[src/rtl/avalon_pio_pulse_if.sv]
// Avalon-MM slave bus bundle for avalon_pio_pulse.
// Signals:
//   address    - word address of the register (3 bits)
//   chipselect - slave select
//   write_n    - active-low write strobe
//   writedata  - 32-bit write data
//   readdata   - 32-bit read data (combinational from address)
// Modports: slave (the PIO), master (the bus driver / testbench).
interface avalon_pio_pulse_if;
  logic [2:0]  address;
  logic        chipselect;
  logic        write_n;
  logic [31:0] writedata;
  logic [31:0] readdata;

  modport slave (
    input  address,
    input  chipselect,
    input  write_n,
    input  writedata,
    output readdata
  );

  modport master (
    output address,
    output chipselect,
    output write_n,
    output writedata,
    input  readdata
  );
endinterface

[src/rtl/avalon_pio_pulse.sv]
// Avalon-MM PIO with atomic set/clear/toggle, self-timed output pulses,
// synchronised inputs with rising-edge capture and a maskable interrupt.
// Ports:
//   clk      - system clock, all logic on the rising edge
//   reset    - synchronous active-high reset
//   bus      - Avalon-MM slave bundle (address/chipselect/write_n/writedata/readdata)
//   in_port  - asynchronous status inputs (WIDTH bits)
//   out_port - data_out | pulse_active (WIDTH bits)
//   irq      - high while any masked edge-capture bit is set
// Register map: 0 DATA, 1 IN, 2 IRQMASK, 3 EDGECAP (W1C), 4 OUTSET,
//               5 OUTCLR, 6 PULSE, 7 TOGGLE.
module avalon_pio_pulse #(
  parameter int                 WIDTH        = 8,
  parameter int                 PULSE_CYCLES = 16,
  parameter logic [WIDTH-1:0]   RESET_VALUE  = {WIDTH{1'b0}}
) (
  input  logic                  clk,
  input  logic                  reset,
  avalon_pio_pulse_if.slave     bus,
  input  logic [WIDTH-1:0]      in_port,
  output logic [WIDTH-1:0]      out_port,
  output logic                  irq
);

  localparam int CNT_W = $clog2(PULSE_CYCLES + 1);

  typedef enum logic {
    IDLE   = 1'b0,
    ACTIVE = 1'b1
  } pulse_state_e;

  logic               wr_s;
  logic [WIDTH-1:0]   wd_s;
  logic               pulse_start_s;
  logic [WIDTH-1:0]   rise_s;
  logic [31:0]        rd_s;

  logic [WIDTH-1:0]   data_out_q,  data_out_d;
  logic [WIDTH-1:0]   irq_mask_q,  irq_mask_d;
  logic [WIDTH-1:0]   edge_cap_q,  edge_cap_d;
  logic [WIDTH-1:0]   sync1_q;
  logic [WIDTH-1:0]   in_sync_q;
  logic [WIDTH-1:0]   in_prev_q;
  logic [WIDTH-1:0]   pulse_act_q, pulse_act_d;
  logic [CNT_W-1:0]   pulse_cnt_q, pulse_cnt_d;
  pulse_state_e       state_q,     state_d;

  assign wr_s          = bus.chipselect & ~bus.write_n;
  assign wd_s          = bus.writedata[WIDTH-1:0];
  // A PULSE write whose low WIDTH bits are all zero is a no-op, not a retrigger.
  assign pulse_start_s = wr_s && (bus.address == 3'd6) && (wd_s != {WIDTH{1'b0}});
  assign rise_s        = in_sync_q & ~in_prev_q;

  generate
    if (WIDTH < 32) begin : g_unused_wd
      logic unused_wd_s;
      assign unused_wd_s = ^bus.writedata[31:WIDTH];
    end
  endgenerate

  // Register-write decode for DATA, IRQMASK and the write-1-clear EDGECAP.
  always_comb begin
    data_out_d = data_out_q;
    irq_mask_d = irq_mask_q;
    edge_cap_d = edge_cap_q;
    if (wr_s) begin
      case (bus.address)
        3'd0:    data_out_d = wd_s;
        3'd2:    irq_mask_d = wd_s;
        3'd3:    edge_cap_d = edge_cap_q & ~wd_s;
        3'd4:    data_out_d = data_out_q | wd_s;
        3'd5:    data_out_d = data_out_q & ~wd_s;
        3'd7:    data_out_d = data_out_q ^ wd_s;
        default: data_out_d = data_out_q;
      endcase
    end else begin
      data_out_d = data_out_q;
    end
    // New edges are ORed in last so a coincident clear cannot drop them.
    edge_cap_d = edge_cap_d | rise_s;
  end

  // Pulse engine next state: one shared counter, any start restarts all active bits.
  always_comb begin
    state_d     = state_q;
    pulse_cnt_d = pulse_cnt_q;
    pulse_act_d = pulse_act_q;
    case (state_q)
      IDLE: begin
        if (pulse_start_s) begin
          state_d     = ACTIVE;
          pulse_cnt_d = CNT_W'(PULSE_CYCLES);
          pulse_act_d = pulse_act_q | wd_s;
        end else begin
          state_d     = IDLE;
        end
      end
      ACTIVE: begin
        if (pulse_start_s) begin
          pulse_cnt_d = CNT_W'(PULSE_CYCLES);
          pulse_act_d = pulse_act_q | wd_s;
        end else if (pulse_cnt_q == CNT_W'(1)) begin
          state_d     = IDLE;
          pulse_cnt_d = {CNT_W{1'b0}};
          pulse_act_d = {WIDTH{1'b0}};
        end else begin
          pulse_cnt_d = pulse_cnt_q - CNT_W'(1);
        end
      end
      default: begin
        state_d     = IDLE;
        pulse_cnt_d = {CNT_W{1'b0}};
        pulse_act_d = {WIDTH{1'b0}};
      end
    endcase
  end

  // State registers; reset wins over any coincident write.
  always_ff @(posedge clk) begin
    if (reset) begin
      data_out_q  <= RESET_VALUE;
      irq_mask_q  <= {WIDTH{1'b0}};
      edge_cap_q  <= {WIDTH{1'b0}};
      sync1_q     <= {WIDTH{1'b0}};
      in_sync_q   <= {WIDTH{1'b0}};
      in_prev_q   <= {WIDTH{1'b0}};
      pulse_act_q <= {WIDTH{1'b0}};
      pulse_cnt_q <= {CNT_W{1'b0}};
      state_q     <= IDLE;
    end else begin
      data_out_q  <= data_out_d;
      irq_mask_q  <= irq_mask_d;
      edge_cap_q  <= edge_cap_d;
      sync1_q     <= in_port;
      in_sync_q   <= sync1_q;
      in_prev_q   <= in_sync_q;
      pulse_act_q <= pulse_act_d;
      pulse_cnt_q <= pulse_cnt_d;
      state_q     <= state_d;
    end
  end

  // Zero-latency read mux, zero-extended, independent of chipselect.
  always_comb begin
    rd_s = 32'd0;
    case (bus.address)
      3'd0:    rd_s[WIDTH-1:0] = data_out_q;
      3'd1:    rd_s[WIDTH-1:0] = in_sync_q;
      3'd2:    rd_s[WIDTH-1:0] = irq_mask_q;
      3'd3:    rd_s[WIDTH-1:0] = edge_cap_q;
      3'd6:    rd_s[WIDTH-1:0] = pulse_act_q;
      default: rd_s = 32'd0;
    endcase
  end

  assign bus.readdata = rd_s;
  assign out_port     = data_out_q | pulse_act_q;
  assign irq          = |(edge_cap_q & irq_mask_q);

endmodule

[src/flat_wrapper.sv]
// flat-port wrapper written by rule: the top's interface ports become plain ports
module avalon_pio_pulse_flat 
#(
  parameter int                 WIDTH        = 8,
  parameter int                 PULSE_CYCLES = 16,
  parameter logic [WIDTH-1:0]   RESET_VALUE  = {WIDTH{1'b0}}
)
  (clk, reset, in_port, out_port, irq, bus_address, bus_chipselect, bus_write_n, bus_writedata, bus_readdata);
  avalon_pio_pulse_if bus_i ();
  input  logic clk;
  input  logic reset;
  input  logic [WIDTH-1:0] in_port;
  output logic [WIDTH-1:0] out_port;
  output logic irq;
  input wire logic [$bits(bus_i.address)-1:0] bus_address;
  input wire logic [$bits(bus_i.chipselect)-1:0] bus_chipselect;
  input wire logic [$bits(bus_i.write_n)-1:0] bus_write_n;
  input wire logic [$bits(bus_i.writedata)-1:0] bus_writedata;
  output wire logic [$bits(bus_i.readdata)-1:0] bus_readdata;
  assign bus_i.address = bus_address;
  assign bus_i.chipselect = bus_chipselect;
  assign bus_i.write_n = bus_write_n;
  assign bus_i.writedata = bus_writedata;
  assign bus_readdata = bus_i.readdata;
  avalon_pio_pulse #(.WIDTH(WIDTH), .PULSE_CYCLES(PULSE_CYCLES), .RESET_VALUE(RESET_VALUE)) u_core (.clk(clk), .reset(reset), .bus(bus_i), .in_port(in_port), .out_port(out_port), .irq(irq));
endmodule
[config.mk]
export PLATFORM = ihp-sg13g2
export DESIGN_NAME = avalon_pio_pulse_flat
export DESIGN_NICKNAME = d
export VERILOG_FILES = /design/src/rtl/avalon_pio_pulse_if.sv /design/src/rtl/avalon_pio_pulse.sv /design/src/flat_wrapper.sv
export SDC_FILE = /design/constraint.sdc
export NUM_CORES = 1
export LEC_CHECK = 0
export ABC_AREA = 0
export CAP_MARGIN = 20
export CELL_PAD_IN_SITES_DETAIL_PLACEMENT = 0
export CELL_PAD_IN_SITES_GLOBAL_PLACEMENT = 2
export CORE_ASPECT_RATIO = 0.5
export CORE_MARGIN = 22
export CORE_UTILIZATION = 36
export DETAILED_ROUTE_END_ITERATION = 8
export DONT_BUFFER_PORTS = 1
export PLACE_DENSITY = 0.76
export RECOVER_POWER = 50
export SLEW_MARGIN = 15
export SYNTH_ARGS = -nofsm -noshare
export SYNTH_HDL_FRONTEND = slang
export SYNTH_SLANG_ARGS = --single-unit
[constraint.sdc]
create_clock -name clk -period 0.9 [get_ports clk]
set_clock_uncertainty 0.05 [all_clocks]
set_input_delay 0 -clock clk [delete_from_list [all_inputs] [get_ports clk]]
set_output_delay 0 -clock clk [all_outputs]
set_load 0.005 [all_outputs]
[ihp-sg13g2_excerpts/config.mk]
# Excerpt of ihp-sg13g2/config.mk
# The design's config.mk overrides what is set with ?=.
export DONT_USE_CELLS += \
sg13g2_lgcp_1 \
sg13g2_sighold \
sg13g2_slgcp_1 \
sg13g2_dfrbp_2
export MIN_ROUTING_LAYER    ?= Metal2
export MAX_ROUTING_LAYER    ?= Metal5
[ihp-sg13g2_excerpts/tech.lef]
# Excerpt of ihp-sg13g2/lef/sg13g2_tech.lef
LAYER Metal2
  TYPE ROUTING ;
  DIRECTION VERTICAL ;
  PITCH 0.48 ;
  WIDTH 0.20 ;
END Metal2
LAYER Metal3
  TYPE ROUTING ;
  DIRECTION HORIZONTAL ;
  PITCH 0.42 ;
  WIDTH 0.20 ;
END Metal3
LAYER Metal4
  TYPE ROUTING ;
  DIRECTION VERTICAL ;
  PITCH 0.48 ;
  WIDTH 0.20 ;
END Metal4
LAYER Metal5
  TYPE ROUTING ;
  DIRECTION HORIZONTAL ;
  PITCH 0.42 ;
  WIDTH 0.20 ;
END Metal5
# Excerpt of ihp-sg13g2/lef/sg13g2_stdcell.lef
SITE CoreSite
  CLASS CORE ;
  SIZE 0.48 BY 3.78 ;
END CoreSite
[ihp-sg13g2_excerpts/setRC.tcl]
# Excerpt of ihp-sg13g2/setRC.tcl
# Resistance in kohm and capacitance in pF, per um of wire. Final timing uses extracted values instead.
set_layer_rc -layer Metal2 -resistance 2.53519E-03 -capacitance 1.69121E-04
set_layer_rc -layer Metal3 -resistance 1.54329E-03 -capacitance 1.82832E-04
set_layer_rc -layer Metal4 -resistance 6.31424E-04 -capacitance 1.66454E-04
set_layer_rc -layer Metal5 -resistance 6.84051E-04 -capacitance 8.57431E-05
set_wire_rc -signal -resistance 2.07259E-03 -capacitance 1.73072E-04
set_wire_rc -clock -resistance 2.48603E-03 -capacitance 1.44812E-04
[ihp-sg13g2_excerpts/cells.lib]
/* Excerpt of the cell library that the flow read, with its values unchanged. It holds, for a
   selection of cell families, the type with the most total area after synthesis of run 1. Some
   cells of the worst setup path after synthesis of run 1 are included. Some of that path's arcs
   have their delay table, in full. Other cells, attributes and tables are omitted. */
/* ihp-sg13g2/lib/sg13g2_stdcell_typ_1p20V_25C.lib */
library (sg13g2_stdcell_typ_1p20V_25C) {
  delay_model : table_lookup;
  capacitive_load_unit (1,pf);
  leakage_power_unit : "1pW";
  time_unit : "1ns";
  voltage_unit : "1V";
  nom_temperature : 25;
  nom_voltage : 1.2;
  operating_conditions (sg13g2_stdcell_typ_1p20V_25C) {
    process : 1;
    temperature : 25;
    voltage : 1.2;
  }
  lu_table_template (TIMING_DELAY_7x7ds1) {
    variable_1 : input_net_transition;
    variable_2 : total_output_net_capacitance;
  }
  cell (sg13g2_a21oi_1) {
    area : 9.072;
    cell_leakage_power : 114.477;
    pin (Y) {
      direction : "output";
      function : "!((A1*A2)+B1)";
    }
    pin (A1) {
      direction : "input";
      capacitance : 0.00301392;
      rise_capacitance : 0.00298592;
      fall_capacitance : 0.00304192;
    }
    pin (A2) {
      direction : "input";
      capacitance : 0.00304949;
      rise_capacitance : 0.00309582;
      fall_capacitance : 0.00300316;
    }
    pin (B1) {
      direction : "input";
      capacitance : 0.00287829;
      rise_capacitance : 0.0029488;
      fall_capacitance : 0.00280779;
    }
  }
  cell (sg13g2_buf_1) {
    area : 7.2576;
    cell_leakage_power : 110.317;
    pin (X) {
      direction : "output";
      function : "A";
    }
    pin (A) {
      direction : "input";
      capacitance : 0.00226339;
      rise_capacitance : 0.00229273;
      fall_capacitance : 0.00223405;
    }
  }
  cell (sg13g2_dfrbpq_1) {
    area : 48.9888;
    cell_leakage_power : 510.516;
    pin (Q) {
      direction : "output";
      function : "IQ";
    }
    pin (CLK) {
      direction : "input";
      capacitance : 0.00276968;
      rise_capacitance : 0.00296935;
      fall_capacitance : 0.00253673;
    }
    pin (D) {
      direction : "input";
      capacitance : 0.00141962;
      rise_capacitance : 0.00140953;
      fall_capacitance : 0.00142972;
    }
    pin (RESET_B) {
      direction : "input";
      capacitance : 0.00508666;
      rise_capacitance : 0.00509659;
      fall_capacitance : 0.00507838;
    }
    ff (IQ,IQN) {
      clear : "RESET_B'";
      clocked_on : "CLK";
      next_state : "D";
    }
  }
  cell (sg13g2_nand2b_2) {
    area : 14.5152;
    pin (Y) {
      direction : "output";
      function : "!(!A_N*B)";
      timing () {
        related_pin : "A_N";
        timing_sense : positive_unate;
        timing_type : combinational;
        cell_fall (TIMING_DELAY_7x7ds1) {
          index_1 ("0.0186, 0.0966, 0.174, 0.3294, 0.6408, 1.263, 2.5074");
          index_2 ("0.001, 0.0468, 0.078, 0.1296, 0.216, 0.36, 0.6");
          values ( \
            "0.0842136, 0.188233, 0.254974, 0.364938, 0.548765, 0.855287, 1.36588", \
            "0.122387, 0.226631, 0.293458, 0.40356, 0.587554, 0.894106, 1.40512", \
            "0.148539, 0.254066, 0.320917, 0.431082, 0.615266, 0.92166, 1.43262", \
            "0.18721, 0.295218, 0.362141, 0.472347, 0.656424, 0.963047, 1.47398", \
            "0.240283, 0.354225, 0.421262, 0.53126, 0.715459, 1.02227, 1.53309", \
            "0.305728, 0.43165, 0.497936, 0.608675, 0.79228, 1.09934, 1.60973", \
            "0.386684, 0.53154, 0.601177, 0.71073, 0.894434, 1.20021, 1.71059" \
          );
        }
      }
    }
    pin (A_N) {
      direction : "input";
      capacitance : 0.00219968;
      rise_capacitance : 0.00223209;
      fall_capacitance : 0.00216728;
    }
    pin (B) {
      direction : "input";
      capacitance : 0.00561566;
      rise_capacitance : 0.00570838;
      fall_capacitance : 0.00552294;
    }
  }
  cell (sg13g2_o21ai_1) {
    area : 9.072;
    cell_leakage_power : 126.64;
    pin (Y) {
      direction : "output";
      function : "!((A1+A2)*B1)";
      timing () {
        related_pin : "A2";
        timing_sense : negative_unate;
        timing_type : combinational;
        cell_rise (TIMING_DELAY_7x7ds1) {
          index_1 ("0.0186, 0.0966, 0.174, 0.3294, 0.6408, 1.263, 2.5074");
          index_2 ("0.001, 0.0234, 0.039, 0.0648, 0.108, 0.18, 0.3");
          values ( \
            "0.0584838, 0.216364, 0.323736, 0.501108, 0.797254, 1.29094, 2.11355", \
            "0.0878974, 0.251992, 0.359716, 0.537206, 0.834034, 1.32767, 2.1505", \
            "0.108542, 0.286795, 0.394957, 0.572486, 0.869307, 1.3633, 2.186", \
            "0.138326, 0.351492, 0.466028, 0.646014, 0.942668, 1.43697, 2.25916", \
            "0.182284, 0.454787, 0.590403, 0.787454, 1.09313, 1.58775, 2.4096", \
            "0.246029, 0.602823, 0.773941, 1.01491, 1.36082, 1.8818, 2.7062", \
            "0.341258, 0.812032, 1.03885, 1.34698, 1.78162, 2.39048, 3.28783" \
          );
        }
      }
    }
    pin (A1) {
      direction : "input";
      capacitance : 0.00337155;
      rise_capacitance : 0.00346418;
      fall_capacitance : 0.00327892;
    }
    pin (A2) {
      direction : "input";
      capacitance : 0.0033406;
      rise_capacitance : 0.00352754;
      fall_capacitance : 0.00315366;
    }
    pin (B1) {
      direction : "input";
      capacitance : 0.00320963;
      rise_capacitance : 0.00329962;
      fall_capacitance : 0.00311964;
    }
  }
}
## Cells and area after synthesis of run 1, for the excerpt's cell types

Instances and area:

| cell type | number | area of all instances (um^2) |
|---|---|---|
| dfrbpq_1 | 62 | 3037.3 |
| o21ai_1 | 33 | 299.4 |
| buf_1 | 37 | 268.5 |
| a21oi_1 | 26 | 235.9 |
| nand2b_2 | 1 | 14.5 |
| other types (25) | 187 | 1824.6 |
| total | 346 | 5680.2 |

## Cell delays on the worst setup path before layout of run 1

No wires, ideal clock.

| start of the path | value |
|---|---|
| path type | input -> register |
| arrival at the input port | 0.0000 ns |

Arc by arc:

| cell type | arc | transitions | input slew (ns) | fanout | output load (pF) | arc delay (ns) |
|---|---|---|---|---|---|---|
| buf_8 | A to X | fall to fall | 0.0000 | 7 | 0.0224 | 0.0617 |
| nand2b_2 | A_N to Y | fall to fall | 0.0234 | 3 | 0.0144 | 0.1170 |
| nor4_2 | C to Y | fall to rise | 0.0577 | 10 | 0.0308 | 0.2830 |
| a22oi_1 | A1 to Y | rise to fall | 0.3199 | 1 | 0.0036 | 0.1406 |
| buf_4 | A to X | fall to fall | 0.0980 | 8 | 0.0252 | 0.1174 |
| o21ai_1 | A2 to Y | fall to rise | 0.0364 | 1 | 0.0014 | 0.0681 |

| at the end point | value |
|---|---|
| arrival time | 0.7878 ns |
| required time | 0.7233 ns |
| path slack | -0.0645 ns |

==> flow_summary.json, run 1 <==
{
  "status": "complete, but fails checks",
  "violations": "hold timing, fanout limit, setup timing",
  "clockRootBuffer": "buf_8",
  "area_growth_pct": 36.5,
  "diodes": 0,
  "grt_max_degree": 57,
  "metal4_length_um": 281,
  "regArea_um2": 3090,
  "min-delay-start": "bus_address[1]",
  "path_max_fanout": 3,
  "overflow": 0,
  "hold_path_end": "u_core.data_out_q[7]",
  "port_buffers": 0,
  "antenna_found_initial": 0,
  "seq_area_frac_synth_pct": 53.5,
  "fin_crit_sh_pct": 101,
  "syn_area_um2": 5680,
  "core-area_um2": 15400,
  "dp.cells": 410,
  "powerDensity_nw_per_um2": 1020,
  "grt_pass1_wl_mm": 19.1,
  "insertion_delay_ns": 0.29,
  "multi_input_area_um2": 2210,
  "cts_buffers": 17,
  "ys_types": 30,
  "pre_cts_ws_ns": 0.00869,
  "rr_startpoint": "u_core.pulse_cnt_q[2]",
  "avgSynthCellArea_um2": 16.4,
  "start_util_pct": 36.9,
  "yosys_warnings": 1,
  "routed_wl_mm": 13.2,
  "instances_no_fill": 483,
  "clkTransAtPathRegs_ns": 0.03,
  "die_x_um": 222,
  "min_path_type": "in -> reg",
  "taps": 0,
  "min_period_ns": 0.911,
  "cp_slowest_cell": "dfrbpq_2",
  "rsz0062_at_grt": "true",
  "slowest_delay_ns": 0.20,
  "startpoint_type": "register",
  "fmax_ghz": 1.10,
  "synth_cells": 346,
  "dieArea_um2": 29400,
  "drv_fanout": 2,
  "holdPathStages": 4,
  "layout.nets": 530,
  "arrival_ns": 0.86,
  "timing.reg2reg.setup_slack_ns": 0.03,
  "grt_usage_pct": 6.02,
  "vias": 2565,
  "cp_num_buf_inv": 0,
  "ios": 88,
  "hold_viol": 11,
  "endpoint_kind": "primary output",
  "grt_pass1_vias": 2634,
  "max_slew_margin_pct": 72.5,
  "drc": 0,
  "layout_setup_ws_ns": -0.0113,
  "first_iter_violations": 167,
  "drv_cap": 0,
  "cts-htree-levels": 4,
  "rows": 23,
  "drive_above_1_share_pct": 14.1,
  "worstRegToRegCells": 5,
  "postRouteAntennaNets": 0,
  "wl_metal3_mm": 5.99,
  "cellLeakagePower_nw": 526,
  "r2r-end": "u_core.pulse_cnt_q[4]",
  "tritoncts": "done",
  "setup_violations": 5,
  "drt-pass1-iter-count": 4,
  "drt-metal2-wl_mm": 6.95,
  "via_per_inst": 5.31,
  "hpwl_mm": 9.02,
  "cts.path.max_buffers": 2,
  "crit_type": "reg -> out",
  "wire_per_inst_um": 27.4,
  "clkSinkCount": 62,
  "path_cells": "mux2_1 -> a22oi_1 -> or2_1 -> o21ai_1",
  "synth-seq-cells": 62,
  "die_height_um": 133,
  "fillers": 898,
  "vdd_ir_drop_max_mv": 18.7,
  "cp.required_ns": 0.85,
  "finalWeightedCongestion": 0.520,
  "path_delay_family": "flip-flops",
  "holdWs_ns": -0.0145,
  "tightest_slew_ns": 0.690,
  "drv_slew": 0
}
==> layout make-up <==
class	count	share of cell area, %
Clock buffer	17	9.66
Clock inverter	2	0.140
Inverter	21	1.50
Multi-Input combinational cell	220	28.4
Sequential cell	62	39.8
Tie cell	86	8.05
Timing Repair Buffer	75	12.4
==> worst max path at each step <==
stage | start | slack, ns | cells after the start | endpoint
finish | u_core.in_sync_q[0] | -0.01 | 4 | bus_readdata[0]
global route | u_core.in_sync_q[0] | -0.08 | 4 | bus_readdata[0]
CTS | u_core.in_sync_q[0] | -0.05 | 4 | bus_readdata[0]
detailed placement | u_core.pulse_cnt_q[4] | 0.009 | 5 | u_core.pulse_act_q[4]
global placement | u_core.pulse_cnt_q[4] | 0.02 | 5 | u_core.pulse_act_q[3]
floorplan | bus_address[0] | -0.06 | 6 | u_core.pulse_act_q[0]
==> cell usage in the layout, fill, tap and decap left out, drive strengths merged, types with 20 or more instances in the layout <==
| master | synthesis | routed |
|---|---|---|
| tielo | 1 | 24 |
| dlygate4sd3 | 0 | 38 |
| nand2 | 23 | 23 |
| buf | 41 | 54 |
| o21ai | 33 | 33 |
| tiehi | 1 | 62 |
| nor2b | 26 | 26 |
| inv | 21 | 23 |
| nand2b | 20 | 20 |
| dfrbpq | 62 | 62 |
| a21oi | 26 | 26 |
==> per-layer routing <==
layer / global-route usage [%] / vias up / share of wire, %
Metal5: 0 / - / 0
Metal4: 0.305 / 0 / 2.1
Metal3: 9.66 / 28 / 45
Metal2: 14.8 / 1150 / 53
Metal1: - / 1387 / -
==> timing repair <==
action | 4_1_cts | 5_1_grt
endpoints found under the setup margin | 10 | 28
hold endpoints to repair | 62 | 31
hold buffers | 36 | 4
gates resized for setup | 23 | 18
pin swaps | 11 | 15
setup buffers | 9 | 7
==> through the flow <==
stage	power, mW	TNS (ns)	hold WS, ns	instance area [um^2]	utilization (%)
finish	7.94	-0.0403	-0.0145	7760	50.4
global route	8.15	-0.985	0.00783	7760	50.4
CTS	7.95	-0.166	-0.259	7640	49.6
detailed placement	4.15	0	0.0383	6180	40.1
global placement	4.15	0	0.0386	6180	40.1
floorplan	4.14	-0.516	0.0401	6290	-
==> Yosys cell counts <==
library cell	count	area share, %
nand2_1	23	2.9
buf_2	1	0.16
tiehi	1	0.13
mux4_1	1	0.67
or2_1	13	2.1
nor3_1	1	0.16
buf_8	1	0.42
nor4_2	1	0.38
buf_4	2	0.51
nor2_1	13	1.7
nand3_1	13	2.1
a21o_1	9	2.0
tielo	1	0.13
buf_1	37	4.7
mux2_1	10	3.2
inv_1	21	2.0
nand2b_1	19	3.0
nor4_1	2	0.38
a21oi_1	26	4.2
xor2_1	2	0.51
o21ai_1	33	5.3
nand3b_1	1	0.22
nor3_2	2	0.57
nand4_1	2	0.38
dfrbpq_1	62	53
a22oi_1	17	3.2
and2_1	2	0.32
a221oi_1	3	0.77
nand2b_2	1	0.26
nor2b_1	26	4.2
==> kinds of logic (layout without fill, tap and decap cells) <==
family          Yosys count  count (layout)  synth area share [%]
xor+xnor                  2               2                 0.511
buf+inv                  62             115                  7.83
compound gates           88              88                  15.4
simple gates            119             119                  18.6
other cells               2              86                 0.256
mux                      11              11                  3.87
flops                    62              62                  53.5
==> state kept, by name (all words and copies together), names as in the netlist <==
| signal | count |
|---|---|
| u_core.edge_cap_q | 8 |
| u_core.irq_mask_q | 8 |
| u_core.in_prev_q | 8 |
| u_core.state_q | 1 |
| u_core.sync1_q | 8 |
| u_core.data_out_q | 8 |
| u_core.pulse_act_q | 8 |
| u_core.pulse_cnt_q | 5 |
| u_core.in_sync_q | 8 |
==> tightest hold or removal path, cell delays in order <==
cell     delay (ns)
inv_1          0.10
o21ai_1        0.08
nand3_1        0.05
a21oi_1        0.05
==> power breakdown <==
| group | internal, mW | switching, mW |
|---|---|---|
| logic | 0.194 | 0.192 |
| clock network | 2.66 | 1.00 |
| registers | 3.85 | 0.0397 |
Note: power is estimated with default switching activity, not from simulation.
==> run 2: changes to the inputs <==
--- a/config.mk
+++ b/config.mk
@@ -11,8 +11,9 @@
 export CELL_PAD_IN_SITES_GLOBAL_PLACEMENT = 2
 export CORE_ASPECT_RATIO = 0.5
-export CORE_MARGIN = 22
+export CORE_MARGIN = 24
 export CORE_UTILIZATION = 36
 export DETAILED_ROUTE_END_ITERATION = 8
 export DONT_BUFFER_PORTS = 1
+export GPL_TIMING_DRIVEN = 0
 export PLACE_DENSITY = 0.76
 export RECOVER_POWER = 50
==> constraint.sdc (replaced) <==
create_clock -name clk -period 0.9 [get_ports clk]
set_clock_uncertainty 0.05 [all_clocks]
set_input_delay 0.045 -clock clk [delete_from_list [all_inputs] [get_ports clk]]
set_output_delay 0.045 -clock clk [all_outputs]
set_load 0.005 [all_outputs]
==> run 2 against run 1 <==
The run still ends with hold timing, fanout limit, setup timing unresolved. Global-route usage increased by 0.13 points. Via count increased by 2.7%. Largest cell class unchanged. Non-clock buffer count increased by 15. First-iteration DRC count decreased by 29%. Cell count increased by 3.1%. Clock power about the same. Sequential power about the same. Critical path depth unchanged. Highest routed layer is now Metal5. Power increased by 0.86%.
==> flow_summary.json, run 2 (synthesis results as in run 1) <==
{
  "grt_max_degree": 17,
  "grt_pass1_wl_mm": 20.4,
  "rsz0062_at_grt": "true",
  "drive_above_1_share_pct": 12.7,
  "routed_wl_mm": 14.1,
  "violations": "hold timing, fanout limit, setup timing",
  "clkTransAtPathRegs_ns": 0.03,
  "cts.path.max_buffers": 2,
  "area_growth_pct": 35.1,
  "fmax_ghz": 1.03,
  "first_iter_violations": 119,
  "finalWeightedCongestion": 0.527,
  "max_slew_margin_pct": 81.3,
  "drv_cap": 0,
  "die_height_um": 137,
  "tritoncts": "done",
  "endpoint_kind": "primary output",
  "layout_setup_ws_ns": -0.0706,
  "tightest_slew_ns": 0.469,
  "startpoint_type": "register",
  "cellLeakagePower_nw": 490,
  "overflow": 0,
  "cts-htree-levels": 4,
  "drt-pass1-iter-count": 4,
  "hpwl_mm": 10.7,
  "die_x_um": 226,
  "powerDensity_nw_per_um2": 1040,
  "insertion_delay_ns": 0.30,
  "vias": 2634,
  "holdWs_ns": -0.0396,
  "core-area_um2": 14800,
  "status": "complete, but fails checks",
  "placed_area_um2": 6380,
  "path_cells": "mux2_1 -> a22oi_1 -> or2_1 -> o21ai_1",
  "start_util_pct": 38.5,
  "via_per_inst": 5.29,
  "min_period_ns": 0.971,
  "arrival_ns": 0.88,
  "power.total_mw": 8.01,
  "vdd_ir_drop_max_mv": 7.53,
  "setup_violations": 14,
  "grt_pass1_vias": 2656,
  "crit_type": "reg -> out",
  "postRouteAntennaNets": 0,
  "clkSinkCount": 62,
  "fin_crit_sh_pct": 108,
  "min_path_type": "in -> reg",
  "layout_common_cells": "buf_1 (62), tiehi (62), dfrbpq_1 (35)",
  "hold_viol": 8,
  "taps": 0,
  "wire_per_inst_um": 28.2,
  "drv_slew": 0,
  "slowest_delay_ns": 0.20,
  "path_max_fanout": 4,
  "antenna_found_initial": 0,
  "finalInstanceArea_um2": 7680,
  "cp.required_ns": 0.81,
  "grt_usage_pct": 6.15,
  "ios": 88,
  "diodes": 0,
  "drc": 0,
  "cp_slowest_cell": "dfrbpq_2",
  "dieArea_um2": 30900,
  "port_buffers": 0,
  "cts_buffers": 17,
  "drv_fanout": 1,
  "rows": 22,
  "clockRootBuffer": "buf_8",
  "layout.nets": 545
}
run 2: cell count changes in the layout (fill, tap and decap cells not counted), moves of 2 or more:
| cell | before | now |
|---|---|---|
| buf_1 | 26 | 62 |
| dlygate4sd3_1 | 38 | 17 |
| nor2b_1 | 22 | 25 |
| nor2b_2 | 4 | 1 |
| buf_2 | 5 | 3 |
| dfrbpq_1 | 33 | 35 |
| dfrbpq_2 | 29 | 27 |
run 2: area by class of cell:
cell class	count	area, um^2
fillers	836	7090
inverters	21	116
clock inverters	2	10.9
flip-flops and latches	62	3090
tie cells	86	624
repair buffers	49	557
plain buffers	41	341
multi-input cells	220	2190
clock buffers	17	749
run 2: where the power goes:
| part | total (mW) | switching (mW) | internal, mW |
|---|---|---|---|
| Combinational | 0.432 | 0.237 | 0.195 |
| Clock | 3.69 | 1.03 | 2.66 |
| Sequential | 3.88 | 0.0377 | 3.85 |
run 2: per-stage QoR:
step,util (%),TNS [ns],instances,setup slack (ns)
6_report,52.0,-0.471,498,-0.0706
3_3_place_gp,42.6,-9.69,430,-0.456
4_1_cts,51.1,-0.564,488,-0.0844
5_1_grt,52.0,-1.88,498,-0.127
2_1_floorplan,-,-0.876,430,-0.110
3_5_place_dp,43.2,-13.89,443,-0.461
run 2: worst max-delay path: cells and delay by family (launching register included):
family / cells / cell delay, ns
DFF: 1 / 0.20
AOI/OAI and AO/OA: 2 / 0.19
muxes: 1 / 0.12
and+or+nand+nor: 1 / 0.08
run 2: repair_timing:
action	4_1_cts	5_1_grt
hold endpoints to repair	44	20
setup buffers	13	6
cloned	0	0
setup endpoints to repair	28	30
resized for setup	35	10
pin swaps	17	15
hold buffers	13	4
run 2: final timing paths:
path                              from               endpoint  slack (ns)  depth (start not counted)
setup reg to reg        u_core.state_q  u_core.pulse_cnt_q[4]       -0.01                          4
hold / removal                   reset  u_core.pulse_act_q[5]       -0.04                          4
setup / recovery  u_core.data_out_q[4]        bus_readdata[4]       -0.07                          4
hold reg to reg      u_core.sync1_q[4]    u_core.in_sync_q[4]        0.21                          1
run 2: metal layers:
| metal | GRT usage (%) | part of all wire (%) | wire (um) | up-vias |
|---|---|---|---|---|
| Metal1 | - | - | - | 1415 |
| Metal2 | 13.8 | 48 | 6760 | 1165 |
| Metal3 | 11.0 | 49 | 6940 | 52 |
| Metal4 | 0 | 2.6 | 360 | 2 |
| Metal5 | 0 | 0.050 | 7 | - |
